`src/rtl/vsync_phase_det.sv`:
```
`default_nettype none
// ============================================================================
// vsync_phase_det : measures external Vsync phase against a vref-timed window
// Rev 1.0
// ============================================================================
module vsync_phase_det #(
    parameter int PW     = 21,
    parameter int ERRW   = 22,
    parameter int HIT_N  = 3,
    parameter int MISS_N = 4
) (
    input  logic            sp_clk,
    input  logic            rst,
    input  logic            vsync_in,
    input  logic            vref,
    input  logic [PW-1:0]   win_delay,
    input  logic [9:0]      win_width,
    input  logic [ERRW-1:0] dlim,
    output logic [ERRW-1:0] err,
    output logic            sample,
    output logic            pd_error,
    output logic            venable
);

    localparam int HCW = $clog2(HIT_N + 1);
    localparam int MCW = $clog2(MISS_N + 1);
    localparam logic [HCW-1:0] C_HIT_N  = HCW'(HIT_N);
    localparam logic [MCW-1:0] C_MISS_N = MCW'(MISS_N);

    typedef enum logic [1:0] {
        S_IDLE  = 2'd0,
        S_ARMED = 2'd1,
        S_WAIT  = 2'd2
    } state_t;

    state_t                 r_state;
    state_t                 w_state_nxt;
    logic [2:0]             r_sync;
    logic [PW-1:0]          r_pcnt;
    logic [HCW-1:0]         r_hit_cnt;
    logic [MCW-1:0]         r_miss_cnt;
    logic [ERRW-1:0]        r_err;
    logic                   r_sample;
    logic                   r_pd_error;
    logic                   r_venable;

    logic                   w_vs_det;
    logic [PW-1:0]          w_pcnt_eval;
    logic signed [PW:0]     w_diff_wide;
    logic signed [ERRW-1:0] w_diff;
    logic signed [ERRW-1:0] w_ww;
    logic signed [ERRW-1:0] w_lim;
    logic signed [ERRW-1:0] w_clamped;
    logic [PW+1:0]          w_limit;
    logic                   w_in_win;
    logic                   w_eval;
    logic                   w_timeout;
    logic                   w_hit;
    logic                   w_miss;
    logic [HCW-1:0]         w_hit_nxt;
    logic [MCW-1:0]         w_miss_nxt;
    logic                   w_unused_dlim_msb;

    assign w_unused_dlim_msb = dlim[ERRW-1];

    // Two-flop synchroniser plus one history flop for rising-edge detection
    always_ff @(posedge sp_clk or posedge rst) begin
        if (rst) begin
            r_sync <= '0;
        end else begin
            r_sync <= {r_sync[1:0], vsync_in};
        end
    end

    assign w_vs_det = r_sync[1] & ~r_sync[2];

    always_ff @(posedge sp_clk or posedge rst) begin
        if (rst) begin
            r_pcnt <= '0;
        end else if (vref) begin
            r_pcnt <= '0;
        end else if (r_pcnt != '1) begin
            r_pcnt <= r_pcnt + 1'b1;
        end
    end

    // A vs_det coincident with vref is measured against the cleared counter
    assign w_pcnt_eval = vref ? '0 : r_pcnt;
    assign w_diff_wide = $signed({1'b0, w_pcnt_eval}) - $signed({1'b0, win_delay});
    assign w_diff      = ERRW'(w_diff_wide);
    assign w_ww        = ERRW'({1'b0, win_width});
    assign w_lim       = $signed({1'b0, dlim[ERRW-2:0]});
    assign w_in_win    = (w_diff >= -w_ww) && (w_diff <= w_ww);

    always_comb begin
        w_clamped = w_diff;
        if (w_diff > w_lim) begin
            w_clamped = w_lim;
        end else if (w_diff < -w_lim) begin
            w_clamped = -w_lim;
        end
    end

    assign w_limit   = {2'b00, win_delay} + (PW+2)'(win_width) + (PW+2)'(1);
    assign w_eval    = w_vs_det && (vref || (r_state == S_ARMED));
    assign w_timeout = (r_state == S_ARMED) && !vref && !w_vs_det
                       && ({2'b00, r_pcnt} >= w_limit);
    assign w_hit     = w_eval && w_in_win;
    assign w_miss    = (w_eval && !w_in_win) || w_timeout;

    always_comb begin
        w_state_nxt = r_state;
        case (r_state)
            S_IDLE: begin
                if (vref) begin
                    w_state_nxt = S_ARMED;
                end
            end
            S_ARMED: begin
                if (vref) begin
                    w_state_nxt = S_ARMED;
                end else if (w_vs_det || w_timeout) begin
                    w_state_nxt = S_WAIT;
                end
            end
            S_WAIT: begin
                if (vref) begin
                    w_state_nxt = S_ARMED;
                end
            end
            default: begin
                w_state_nxt = S_IDLE;
            end
        endcase
    end

    always_ff @(posedge sp_clk or posedge rst) begin
        if (rst) begin
            r_state <= S_IDLE;
        end else begin
            r_state <= w_state_nxt;
        end
    end

    always_comb begin
        w_hit_nxt  = r_hit_cnt;
        w_miss_nxt = r_miss_cnt;
        if (w_hit) begin
            w_miss_nxt = '0;
            if (r_hit_cnt != C_HIT_N) begin
                w_hit_nxt = r_hit_cnt + 1'b1;
            end
        end else if (w_miss) begin
            w_hit_nxt = '0;
            if (r_miss_cnt != C_MISS_N) begin
                w_miss_nxt = r_miss_cnt + 1'b1;
            end
        end
    end

    always_ff @(posedge sp_clk or posedge rst) begin
        if (rst) begin
            r_hit_cnt  <= '0;
            r_miss_cnt <= '0;
            r_err      <= '0;
            r_sample   <= 1'b0;
            r_pd_error <= 1'b0;
            r_venable  <= 1'b0;
        end else begin
            r_hit_cnt  <= w_hit_nxt;
            r_miss_cnt <= w_miss_nxt;
            r_sample   <= w_hit;
            r_pd_error <= w_miss;
            if (w_hit) begin
                r_err <= w_clamped;
            end
            if (w_hit && (w_hit_nxt == C_HIT_N)) begin
                r_venable <= 1'b1;
            end else if (w_miss && (w_miss_nxt == C_MISS_N)) begin
                r_venable <= 1'b0;
            end
        end
    end

    assign err      = r_err;
    assign sample   = r_sample;
    assign pd_error = r_pd_error;
    assign venable  = r_venable;

endmodule
`default_nettype wire

```
`config.mk`:
```
export PLATFORM = asap7
export DESIGN_NAME = vsync_phase_det
export DESIGN_NICKNAME = d
export VERILOG_FILES = /design/src/rtl/vsync_phase_det.sv
export SDC_FILE = /design/constraint.sdc
export NUM_CORES = 1
export LEC_CHECK = 0
export BUFFER_PORTS_ARGS = -buffer_cell BUFx4_ASAP7_75t_R
export CELL_PAD_IN_SITES_DETAIL_PLACEMENT = 0
export CELL_PAD_IN_SITES_GLOBAL_PLACEMENT = 1
export CORE_ASPECT_RATIO = 0.5
export CORE_MARGIN = 1.5
export CORE_UTILIZATION = 44
export CORNER = WC
export CTS_BUF_LIST = BUFx4_ASAP7_75t_R
export DETAILED_ROUTE_END_ITERATION = 6
export PLACE_DENSITY_LB_ADDON = 0.1
export SLEW_MARGIN = 20
export SYNTH_ARGS = -nofsm -noshare
export SYNTH_HDL_FRONTEND = slang
export SYNTH_SLANG_ARGS = --single-unit
```
`constraint.sdc`:
```
# times in ps, capacitances in fF
create_clock -name sp_clk -period 3860 [get_ports sp_clk]
set_input_delay 386 -clock sp_clk [delete_from_list [all_inputs] [get_ports sp_clk]]
set_output_delay 386 -clock sp_clk [all_outputs]
set_load 2 [all_outputs]
```
==> results of run 1 <==
[metal layers]
layer,track usage,routed length [um]
M7,0,0
M6,0,0
M5,0.0179,91
M4,0.0174,181
M3,0.152,1290
M2,0.218,1380
[worst reg2reg max path: stages, from the launching register on]
cell                     delay, ps
DFFASRHQNx1_ASAP7_75t_R        151
OAI21x1_ASAP7_75t_R             99
FAx1_ASAP7_75t_R                86
OA21x2_ASAP7_75t_R              58
OA222x2_ASAP7_75t_R             51
AOI221x1_ASAP7_75t_R            86
AO31x2_ASAP7_75t_R              73
AO21x1_ASAP7_75t_R              56
XNOR2x2_ASAP7_75t_R             85
OR3x1_ASAP7_75t_R               51
OR5x1_ASAP7_75t_R               73
OR4x1_ASAP7_75t_R               65
AO221x1_ASAP7_75t_R             50
AO211x2_ASAP7_75t_R             70
BUFx2_ASAP7_75t_R               93
NOR2x1_ASAP7_75t_R              82
AO21x1_ASAP7_75t_R              48
[power groups by stage]
stage / sequential, mW / combinational [mW] / clock [mW]
3_5_place_dp: 0.0108 / 0.0240 / 0
2_1_floorplan: 0.0106 / 0.0212 / 0
6_report: 0.0105 / 0.0241 / 0.00707
4_1_cts: 0.0105 / 0.0241 / 0.00730
5_1_grt: 0.0106 / 0.0252 / 0.00782
3_3_place_gp: 0.0108 / 0.0238 / 0
[final cells by class]
class,instances,area (sq um),area share
Clock buffer,5,0.510,0.00365
Inverter,84,3.72,0.0266
Timing Repair Buffer,86,8.60,0.0615
Sequential cell,56,21.2,0.152
Tap cell,90,2.62,0.0188
Clock inverter,3,0.467,0.00334
Multi-Input combinational cell,857,100,0.717
Tie cell,56,2.45,0.0175
[state kept, by name, summed over array words and instances, names as in the netlist]
signal,flops
r_hit_cnt,2
sample,1
venable,1
err,22
r_pcnt,21
r_sync,3
r_miss_cnt,3
pd_error,1
r_state,2
[logic make-up (layout without fill, tap and decap cells)]
kind of cell,count (synthesis),in the layout
flops,56,56
compound gates,312,312
fa+ha+maj,27,27
buf+inv,174,178
other cells,1,56
simple gates,392,392
xor+xnor,126,126
[cells in the final DEF, fill, tap and decap left out, types with 13 or more instances in the layout]
master | netlist | final
AND2x2_ASAP7_75t_R | 60 | 60
AND3x1_ASAP7_75t_R | 35 | 35
AND4x1_ASAP7_75t_R | 15 | 15
AO21x1_ASAP7_75t_R | 76 | 76
AO22x1_ASAP7_75t_R | 13 | 13
AOI211x1_ASAP7_75t_R | 14 | 14
AOI21x1_ASAP7_75t_R | 21 | 21
BUFx4_ASAP7_75t_R | 0 | 85
DFFASRHQNx1_ASAP7_75t_R | 56 | 56
INVx1_ASAP7_75t_R | 83 | 82
MAJx2_ASAP7_75t_R | 24 | 24
NAND2x1_ASAP7_75t_R | 57 | 57
NAND3x1_ASAP7_75t_R | 13 | 13
NOR2x1_ASAP7_75t_R | 49 | 49
OA211x2_ASAP7_75t_R | 23 | 23
OA21x2_ASAP7_75t_R | 47 | 47
OAI21x1_ASAP7_75t_R | 30 | 30
OR2x2_ASAP7_75t_R | 56 | 56
OR3x1_ASAP7_75t_R | 58 | 58
OR4x1_ASAP7_75t_R | 24 | 24
TIEHIx1_ASAP7_75t_R | 1 | 56
XNOR2x2_ASAP7_75t_R | 74 | 74
XOR2x2_ASAP7_75t_R | 47 | 47
[per-stage QoR]
stage	cells	util	setup slack [ps]	hold slack (ps)	cell area [sq um]
global placement	1229	0.466	2270	69.2	139
floorplan	1143	-	2296	67.2	135
CTS	1237	0.469	2364	67.4	140
detailed placement	1229	0.466	2259	68.7	139
global route	1237	0.469	2316	70.7	140
finish	1237	0.469	2351	67.4	140
[final timing paths]
check | start | end
min in group asynchronous | rst | err[9]$_DFFE_PP0P_
min reg2reg | r_sync[0]$_DFF_PP0_ | r_sync[1]$_DFF_PP0_
max reg2reg | r_pcnt[0]$_DFFE_PP0P_ | err[11]$_DFFE_PP0P_
min | r_sync[0]$_DFF_PP0_ | r_sync[1]$_DFF_PP0_
max in group asynchronous | rst | r_pcnt[9]$_DFFE_PP0P_
max | vref | err[11]$_DFFE_PP0P_
==> impl_metrics.csv, run 1 <==
group,metric,value,unit
run_status,status,"finished, final reports clean",
routing,num_vias,10200,
worst_hold_path,hold_depth,1,
finish,final_nets,1206,
timing,layout_min_cycle_time,1509,ps
global_routing,global_route.overflow_total,0,
clock_network,cts.repair.resized,0,
critical_path,critPathKind,"in -> reg",
placed_design,dp.final_hpwl,2390,um
synthesis,fraction_of_post_synthesis_cell_area_in_the_top_cell_type_by_area,0.160,
synthesis,yosys.cell_count.top_type,"INVx1_ASAP7_75t_R",
worst_hold_path,hold_path_class,"reg -> reg",
clock_network,cts_sinks,56,
synthesis,yosysUniqueCellTypes,48,
floorplanning,die_outline_area,421,sq um
global_routing,vias_in_the_first_global_route,9162,
critical_path,crit_required,3927,ps
timing,report.final.slew_viol_count,0,
critical_path,r2r.worst_path.cells,16,
routing,ant_nets,0,
synthesis,netlist_area,133,sq um
timing,final-setup-viol-count,0,
timing,post-route-period-util,0.391,
power_and_ir_drop,pwr-share-seq,0.252,
routing,drt-initial-drc-count,250,
timing,max_freq,663,MHz
placed_design,place_congestion,0.582,
finish,flow.area_growth_from_synthesis,5.48,%
power_and_ir_drop,clockPowerShare,0.170,
critical_path,cp-end-kind,"register",
clock_network,cts_max_level,2,
clock_network,cts_post_setup_buffers_inserted,0,
routing,detail_route.first_pass.iterations,4,
clock_network,tritoncts_clock_tree,"built",
critical_path,r2r_slack,2556,ps
synthesis,synth_adder_area_share,0.0284,
floorplanning,floorplan.initialDensity,0.445,
critical_path,worstPathBufferInverterCount,2,
synthesis,synth_comb_area_leader,"compound AO/OA/AOI/OAI gates",
floorplanning,die_y,15.3,um
routing,post_detailed_routing_wire_length,2950,um
critical_path,timing.critical_path.from_type,"input pin",
critical_path,critical_path.max_fanout,35,
timing,hold_viol_final,0,
floorplanning,die_w,27.5,um
synthesis,synth.largest_area_cell,"DFFASRHQNx1_ASAP7_75t_R",
floorplanning,floorplan.rows,45,
clock_network,cts_buffers,5,
clock_network,cts.path.max_buffers,2,
floorplanning,design.core.area,298,sq um
synthesis,syn_avg_cell_area,0.122,sq um
synthesis,synth.area.top_cells,"DFFASRHQNx1_ASAP7_75t_R, XNOR2x2_ASAP7_75t_R, XOR2x2_ASAP7_75t_R",
synthesis,ys_seq_elements,56,
power_and_ir_drop,power_leakage,1550,nW
critical_path,cp.depth,17,
timing,fin_tns_setup,0,ps
power_and_ir_drop,comb_power_share,0.578,
synthesis,yosysWarningCount,1,
clock_network,postCtsHoldBufs,0,
clock_network,clock_latency,96,ps
power_and_ir_drop,sw_frac_of_total,0.402,
timing,worst_clock_skew,9.63,ps
power_and_ir_drop,power_density,298,mW/mm^2
synthesis,synth_compound_area_frac,0.298,
routing,vias_per_cell,8.28,
global_routing,grt_max_degree,36,
power_and_ir_drop,power.total,41.6,uW
finish,final_layout_size_suffix_gt1_frac,0.414,
placed_design,io_buffers,80,
critical_path,critical_path.slowest_cell,"BUFx2_ASAP7_75t_R",
critical_path,crit_family,"compound AO/OA/AOI/OAI gates",
power_and_ir_drop,internal_power,23.4,uW
synthesis,synth_simple_gate_area_share,0.277,
routing,remaining_drc_errors,0,
power_and_ir_drop,worst_ir_drop_vdd,0.124,mV
critical_path,worst-endpoint-arrival,1577,ps
synthesis,synth-xor-area-share,0.153,
timing,timing.slew.headroom,0.336,
critical_path,critical_path.max_stage_delay,87,ps
critical_path,crit_path_frequent_cell,"AO21x1_ASAP7_75t_R",
floorplanning,pin_count,82,
timing,setup_repair_after_global_routing_missed_its_margin,"false",
synthesis,synth.cells.most_frequent,"INVx1_ASAP7_75t_R, AO21x1_ASAP7_75t_R, XNOR2x2_ASAP7_75t_R, BUFx2_ASAP7_75t_R, AND2x2_ASAP7_75t_R",
synthesis,synth_top_flop_cell,"DFFASRHQNx1_ASAP7_75t_R",
global_routing,global_route.usage.total,0.0836,
synthesis,synthArstFlopShare,1.00,
clock_network,clk_pin_slew_worst_paths,50,ps
finish,filler_cell_count,1598,
synthesis,syn-instance-count,1088,
routing,wire_per_inst,2.38,um
power_and_ir_drop,switching_power,16.7,uW
critical_path,crit_chain,"BUFx4, OAI21x1, FAx1, OA21x2, OA222x2, AOI221x1, AO31x2, AO21x1, XNOR2x2, OR3x1, OR5x1, OR4x1, AO221x1, AO211x2, BUFx2, NOR2x1, AO21x1",
timing,worst_pin_slew,213,ps
synthesis,seq_area_frac_synth,0.160,
job,drv.max_cap_violation_count,0,
clock_network,cts.root.buffer_cell,"BUFx4_ASAP7_75t_R",
global_routing,grt_first_pass_wirelength,4610,um
finish,diodes,0,
Note: power is estimated with default switching activity, not from simulation.
==> run 2: changes to the inputs <==
- ABC_AREA: not set -> 1
- clock period: 3860 -> 1320 ps (I/O delays scaled with it)
==> run 2 against run 1 <==
Effect of this change: final area is 9.4% higher; sequential power grew to 3.1 times the previous value; die area is 5.3% higher; synthesized cell count is 16% higher; total power grew to 3.0 times the previous value; first-iteration DRC count is 25% lower; sequential share of layout area is 1.3 points lower; via count is 4.0% higher; clock skew is 2.6 ps lower; wire length is 7.3% higher; final cell count is 21% higher; highest routed layer unchanged.
==> impl_metrics.csv, run 2 <==
group,metric,value,unit
synthesis,fraction_of_post_synthesis_cell_area_in_the_top_cell_type_by_area,0.151,
power_and_ir_drop,power.total,127,uW
timing,setup_repair_after_global_routing_missed_its_margin,"false",
critical_path,r2r_slack,248,ps
critical_path,r2r.worst_path.cells,23,
clock_network,cts.repair.resized,0,
floorplanning,floorplan.initialDensity,0.449,
timing,max_freq,891,MHz
clock_network,cts_sinks,56,
job,drv.max_cap_violation_count,0,
finish,non_filler_cells_final,1494,
timing,final-setup-viol-count,0,
timing,layout_min_cycle_time,1123,ps
global_routing,grt_first_pass_wirelength,4960,um
routing,ant_nets,0,
critical_path,critical_path.max_fanout,18,
placed_design,io_buffers,80,
timing,worst_pin_slew,189,ps
clock_network,cts.root.buffer_cell,"BUFx4_ASAP7_75t_R",
routing,num_vias,10700,
timing,timing.slew.headroom,0.409,
synthesis,syn_avg_cell_area,0.111,sq um
finish,layout_commonest_cell,"INVx1_ASAP7_75t_R",
critical_path,cp-end-kind,"register",
synthesis,synth_compound_area_frac,0.293,
synthesis,synth.largest_area_cell,"DFFASRHQNx1_ASAP7_75t_R",
finish,combined_area_of_the_multi_input_logic_cells,106,sq um
critical_path,crit_end,"err[20]$_DFFE_PP0P_",
clock_network,cts_max_level,2,
finish,final_layout_size_suffix_gt1_frac,0.265,
critical_path,worst-endpoint-arrival,1186,ps
floorplanning,design.core.area,314,sq um
finish,diodes,0,
clock_network,clock_latency,95,ps
synthesis,synth_simple_gate_area_share,0.334,
timing,final.setup.worst_slack,197,ps
clock_network,cts_buffers,5,
global_routing,vias_in_the_first_global_route,9848,
timing,post-route-period-util,0.850,
routing,wire_per_inst,2.12,um
finish,most-common-layout-cells,"INVx1_ASAP7_75t_R, NAND2x1_ASAP7_75t_R, OAI21x1_ASAP7_75t_R",
floorplanning,die_w,28.3,um
routing,drt-initial-drc-count,188,
worst_hold_path,hold_path_class,"in -> reg",
critical_path,critPathKind,"in -> reg",
placed_design,place_congestion,0.578,
synthesis,synthArstFlopShare,1.00,
synthesis,synth.cells.most_frequent,"INVx1_ASAP7_75t_R, NAND2x1_ASAP7_75t_R, OAI21x1_ASAP7_75t_R, NOR2x1_ASAP7_75t_R, AOI21x1_ASAP7_75t_R",
clock_network,clk_pin_slew_worst_paths,48,ps
placed_design,dp_cells,1484,
placed_design,dpl_cell_area,152,sq um
finish,final_nets,1437,
power_and_ir_drop,power_leakage,1620,nW
synthesis,yosys.cell_count.top_type,"INVx1_ASAP7_75t_R",
finish,filler_cell_count,1819,
placed_design,worst_slack_after_detailed_placement,97.5,ps
critical_path,critical_path.slowest_cell,"BUFx2_ASAP7_75t_R",
routing,remaining_drc_errors,0,
timing,worst_clock_skew,7.01,ps
timing,hold_ws,44.4,ps
finish,layout.cell_area.non_filler,153,sq um
synthesis,yosysUniqueCellTypes,45,
synthesis,synth-xor-area-share,0.106,
clock_network,postCtsHoldBufs,0,
clock_network,cts_post_setup_buffers_inserted,0,
routing,post_detailed_routing_wire_length,3160,um
synthesis,yosysWarningCount,1,
global_routing,grt_max_degree,32,
floorplanning,pin_count,82,
critical_path,crit_required,1383,ps
timing,report.final.slew_viol_count,0,
run_status,status,"finished, final reports clean",
critical_path,critical_path.max_stage_delay,96,ps
finish,flow.area_growth_from_synthesis,8.55,%
timing,hold_viol_final,0,
synthesis,synth_top_flop_cell,"DFFASRHQNx1_ASAP7_75t_R",
finish,largest_register_ffs,22,
finish,final_core_utilization,0.487,
critical_path,timing.critical_path.from_type,"input pin",
routing,vias_per_cell,7.13,
global_routing,global_route.overflow_total,0,
global_routing,global_route.usage.total,0.0866,
critical_path,crit_path_frequent_cell,"NAND2x1_ASAP7_75t_R",
power_and_ir_drop,power_density,830,mW/mm^2
timing,fin_tns_setup,0,ps
critical_path,reg2reg_launch_point,"r_pcnt[0]$_DFFE_PP0P_",
routing,detail_route.first_pass.iterations,4,
synthesis,netlist_area,141,sq um
critical_path,cp-startpoint,"vref",
synthesis,synth_comb_area_leader,"simple AND/OR/NAND/NOR gates",
placed_design,dp.final_hpwl,2690,um
synthesis,ys_seq_elements,56,
floorplanning,die_outline_area,443,sq um
floorplanning,floorplan.rows,46,
floorplanning,die_y,15.7,um
clock_network,tritoncts_clock_tree,"built",
synthesis,seq_area_frac_synth,0.151,
finish,sequential_cell_area,21.2,sq um
synthesis,synth.area.top_cells,"DFFASRHQNx1_ASAP7_75t_R, OAI21x1_ASAP7_75t_R, XOR2x2_ASAP7_75t_R",
critical_path,rr_endpoint,"err[20]$_DFFE_PP0P_",
synthesis,syn-instance-count,1266,
critical_path,crit_chain,"BUFx4, BUFx2, NOR2x2, FAx1, INVx1, NAND2x1, AO21x2, NOR2x1, OAI21x1, OAI21x1, XOR2x2, INVx1, NOR2x1, AOI21x1, NAND2x1, AOI21x1, NAND2x1, NOR2x1, AND2x2, INVx3, AOI21x1, BUFx2, OAI21x1, NAND2x1",
synthesis,synth_adder_area_share,0.0211,
clock_network,cts.path.max_buffers,2,
power_and_ir_drop,worst_ir_drop_vdd,0.272,mV
[run 2: worst min path at each step]
stage	start	endpoint	slack (ps)	cells after the start
after floorplan	r_sync[0]$_DFF_PP0_	r_sync[1]$_DFF_PP0_	67	1
after global placement	r_sync[0]$_DFF_PP0_	r_sync[1]$_DFF_PP0_	67	1
after detailed placement	r_sync[0]$_DFF_PP0_	r_sync[1]$_DFF_PP0_	69	1
after CTS	vsync_in	r_sync[0]$_DFF_PP0_	40	1
after global routing	vsync_in	r_sync[0]$_DFF_PP0_	36	1
final	vsync_in	r_sync[0]$_DFF_PP0_	44	1
[run 2: cells by family (layout without fill, tap and decap cells)]
family          Yosys count  count (layout)
xor+xnor                 93              93
other cells               1              56
simple gates            470             470
flops                    56              56
fa+ha+maj                21              21
buf+inv                 254             311
compound gates          371             371
[run 2: area by class of cell]
class	instances	share of cell area
Tie cell	56	0.0160
Multi-Input combinational cell	955	0.694
Tap cell	116	0.0221
Inverter	209	0.0619
Sequential cell	56	0.139
Clock buffer	7	0.00467
Timing Repair Buffer	94	0.0619
Clock inverter	1	0.000381
[run 2: per-layer routing]
metal	wire (um)	vias up	track usage
M7	0	-	0
M6	0	0	0
M5	97	0	0.0160
M4	204	74	0.0180
M3	1390	409	0.160
M2	1480	5957	0.226
M1	-	4215	-
[run 2: report_power, final]
| part | internal, mW | switching, mW | leakage, nW | total (mW) |
|---|---|---|---|---|
| registers | 0.0303 | 0.00195 | 134 | 0.0324 |
| clock network | 0.00768 | 0.0134 | 12.3 | 0.0211 |
| logic | 0.0306 | 0.0413 | 1480 | 0.0733 |
| total | 0.0686 | 0.0566 | 1620 | 0.127 |
[run 2: worst max-delay path, delay by kind of cell]
family,cells,cell delay (ps)
buffers and inverters,6,386
AND/OR/NAND/NOR,9,304
AO/OA/AOI/OAI,7,232
adder cells (fa/ha/maj),1,47
XOR/XNOR,1,67
==> run 3: changes to the inputs <==
- CORE_ASPECT_RATIO: 0.5 -> 0.9
- HOLD_SLACK_MARGIN: not set -> 2.0
==> run 3 against run 2 <==
Effect of this change: sequential cell count unchanged; clock skew fell by 1.0 ps; clock power is 3% lower; total power is 1.6% lower; core utilization shrank 0.29 points; highest routed layer unchanged; final cell count rose by 0.33%; hold slack worse by 2.0 ps; non-clock buffer count down 3; critical path depth is the same; final area barely moved; sequential share of layout area barely moved; largest power group unchanged.
==> impl_metrics.csv, run 3 (synthesis gave the netlist of run 2 again) <==
group,metric,value,unit
finish,largest_register_ffs,22,
clock_network,clock_latency,95,ps
global_routing,global_route.overflow_total,0,
clock_network,cts_sinks,56,
job,drv.max_cap_violation_count,0,
clock_network,cts.repair.resized,0,
critical_path,timing.critical_path.from_type,"input pin",
routing,detail_route.first_pass.iterations,4,
power_and_ir_drop,internal_power,67.7,uW
critical_path,critical_path.max_fanout,31,
critical_path,crit_required,1388,ps
power_and_ir_drop,power_density,817,mW/mm^2
critical_path,critPathKind,"in -> reg",
timing,timing.slew.headroom,0.424,
timing,hold_viol_final,0,
floorplanning,die_outline_area,437,sq um
power_and_ir_drop,power.total,125,uW
clock_network,cts_max_level,2,
routing,remaining_drc_errors,0,
clock_network,postCtsHoldBufs,0,
worst_hold_path,hold_path_class,"in -> reg",
power_and_ir_drop,pwr-share-seq,0.260,
placed_design,place_congestion,0.544,
finish,final_nets,1434,
floorplanning,die_y,20.0,um
timing,hold_ws,42.4,ps
floorplanning,floorplan.rows,62,
timing,post-route-period-util,0.825,
global_routing,grt_first_pass_wirelength,4670,um
timing,final-setup-viol-count,0,
routing,post_detailed_routing_wire_length,2900,um
critical_path,worst-endpoint-arrival,1156,ps
timing,max_freq,918,MHz
floorplanning,die_w,21.9,um
power_and_ir_drop,switching_power,55.5,uW
finish,flow.area_growth_from_synthesis,8.46,%
routing,vias_per_cell,6.81,
clock_network,cts_post_setup_buffers_inserted,0,
finish,layout_commonest_cell,"INVx1_ASAP7_75t_R",
timing,fin_tns_setup,0,ps
timing,report.final.slew_viol_count,0,
global_routing,global_route.usage.total,0.0815,
placed_design,dp.final_hpwl,2480,um
finish,final_layout_size_suffix_gt1_frac,0.263,
clock_network,cts_buffers,5,
floorplanning,design.core.area,315,sq um
power_and_ir_drop,worst_ir_drop_vdd,0.378,mV
clock_network,clk_pin_slew_worst_paths,46,ps
critical_path,cp-end-kind,"register",
finish,most-common-layout-cells,"INVx1_ASAP7_75t_R, NAND2x1_ASAP7_75t_R, OAI21x1_ASAP7_75t_R",
power_and_ir_drop,sw_frac_of_total,0.445,
placed_design,io_buffers,80,
global_routing,grt_max_degree,32,
timing,layout_min_cycle_time,1089,ps
routing,wire_per_inst,1.93,um
timing,setup_repair_after_global_routing_missed_its_margin,"false",
timing,worst_pin_slew,184,ps
routing,num_vias,10200,
clock_network,cts.path.max_buffers,2,
global_routing,vias_in_the_first_global_route,9436,
routing,drt-initial-drc-count,95,
floorplanning,floorplan.initialDensity,0.447,
timing,worst_clock_skew,6.01,ps
clock_network,cts.root.buffer_cell,"BUFx4_ASAP7_75t_R",
routing,ant_nets,0,
clock_network,tritoncts_clock_tree,"built",
power_and_ir_drop,power_leakage,1620,nW
power_and_ir_drop,clockPowerShare,0.163,
run_status,status,"finished, final reports clean",
finish,diodes,0,
power_and_ir_drop,comb_power_share,0.577,
floorplanning,pin_count,82,
[run 3: power groups by stage]
stage | logic (mW) | registers, mW | clock network (mW)
after global placement | 0.0721 | 0.0333 | 0
after detailed placement | 0.0724 | 0.0333 | 0
after CTS | 0.0725 | 0.0324 | 0.0214
after floorplan | 0.0627 | 0.0331 | 0
after global routing | 0.0759 | 0.0325 | 0.0230
final | 0.0720 | 0.0324 | 0.0204
[run 3: through the flow]
| step | cell area [sq um] | setup slack [ps] | utilization | cells |
|---|---|---|---|---|
| floorplan | 143 | 292 | - | 1321 |
| global placement | 152 | 122 | 0.482 | 1491 |
| detailed placement | 152 | 117 | 0.482 | 1491 |
| CTS | 153 | 228 | 0.484 | 1499 |
| global route | 153 | 186 | 0.484 | 1499 |
| finish | 153 | 231 | 0.484 | 1499 |
[run 3: path summary, 6_finish.rpt]
check	from	endpoint	slack, ps	cells after the start
setup / recovery	vref	err[10]$_DFFE_PP0P_	231	24
hold / removal	vsync_in	r_sync[0]$_DFF_PP0_	42	1
setup reg to reg	r_pcnt[0]$_DFFE_PP0P_	err[10]$_DFFE_PP0P_	264	23
hold reg to reg	r_sync[0]$_DFF_PP0_	r_sync[1]$_DFF_PP0_	67	1
max in group asynchronous	rst	r_pcnt[0]$_DFFE_PP0P_	1079	3
min in group asynchronous	rst	r_hit_cnt[1]$_DFF_PP0_	70	2
[run 3: final cells by class]
type                       count  area, sq um
fill                        1837          163
tie                           56         2.45
timing repair buffer          91         9.11
multi-input combinational    955          106
tap                          124         3.62
clock buffer                   6        0.612
sequential                    56         21.2
clock inverter                 2        0.146
inverter                     209         9.46
[run 3: layer usage]
metal  vias to the layer above  GRT usage  wire [um]
M6                           0          0          0
M1                        4209          -          -
M3                         310      0.157       1340
M4                          66     0.0183        151
M7                           -          0          0
M2                        5621      0.205       1320
M5                           0     0.0157         77
[run 3: worst max-delay path, cell delays in order]
cell and delay (ps):
BUFx4_ASAP7_75t_R 76, INVx2_ASAP7_75t_R 62, AO21x1_ASAP7_75t_R 50, FAx1_ASAP7_75t_R 32, INVx1_ASAP7_75t_R 37, NAND2x1_ASAP7_75t_R 41, AO21x2_ASAP7_75t_R 51, NOR2x1_ASAP7_75t_R 24
OAI21x1_ASAP7_75t_R 35, OAI21x1_ASAP7_75t_R 26, XOR2x2_ASAP7_75t_R 66, INVx1_ASAP7_75t_R 56, NOR2x1_ASAP7_75t_R 37, AOI21x1_ASAP7_75t_R 26, NAND2x1_ASAP7_75t_R 18, AOI21x1_ASAP7_75t_R 20
NAND2x1_ASAP7_75t_R 22, NOR2x1_ASAP7_75t_R 20, AND2x2_ASAP7_75t_R 63, INVx3_ASAP7_75t_R 58, AOI21x1_ASAP7_75t_R 29, BUFx2_ASAP7_75t_R 85, OAI21x1_ASAP7_75t_R 51, NAND2x2_ASAP7_75t_R 22
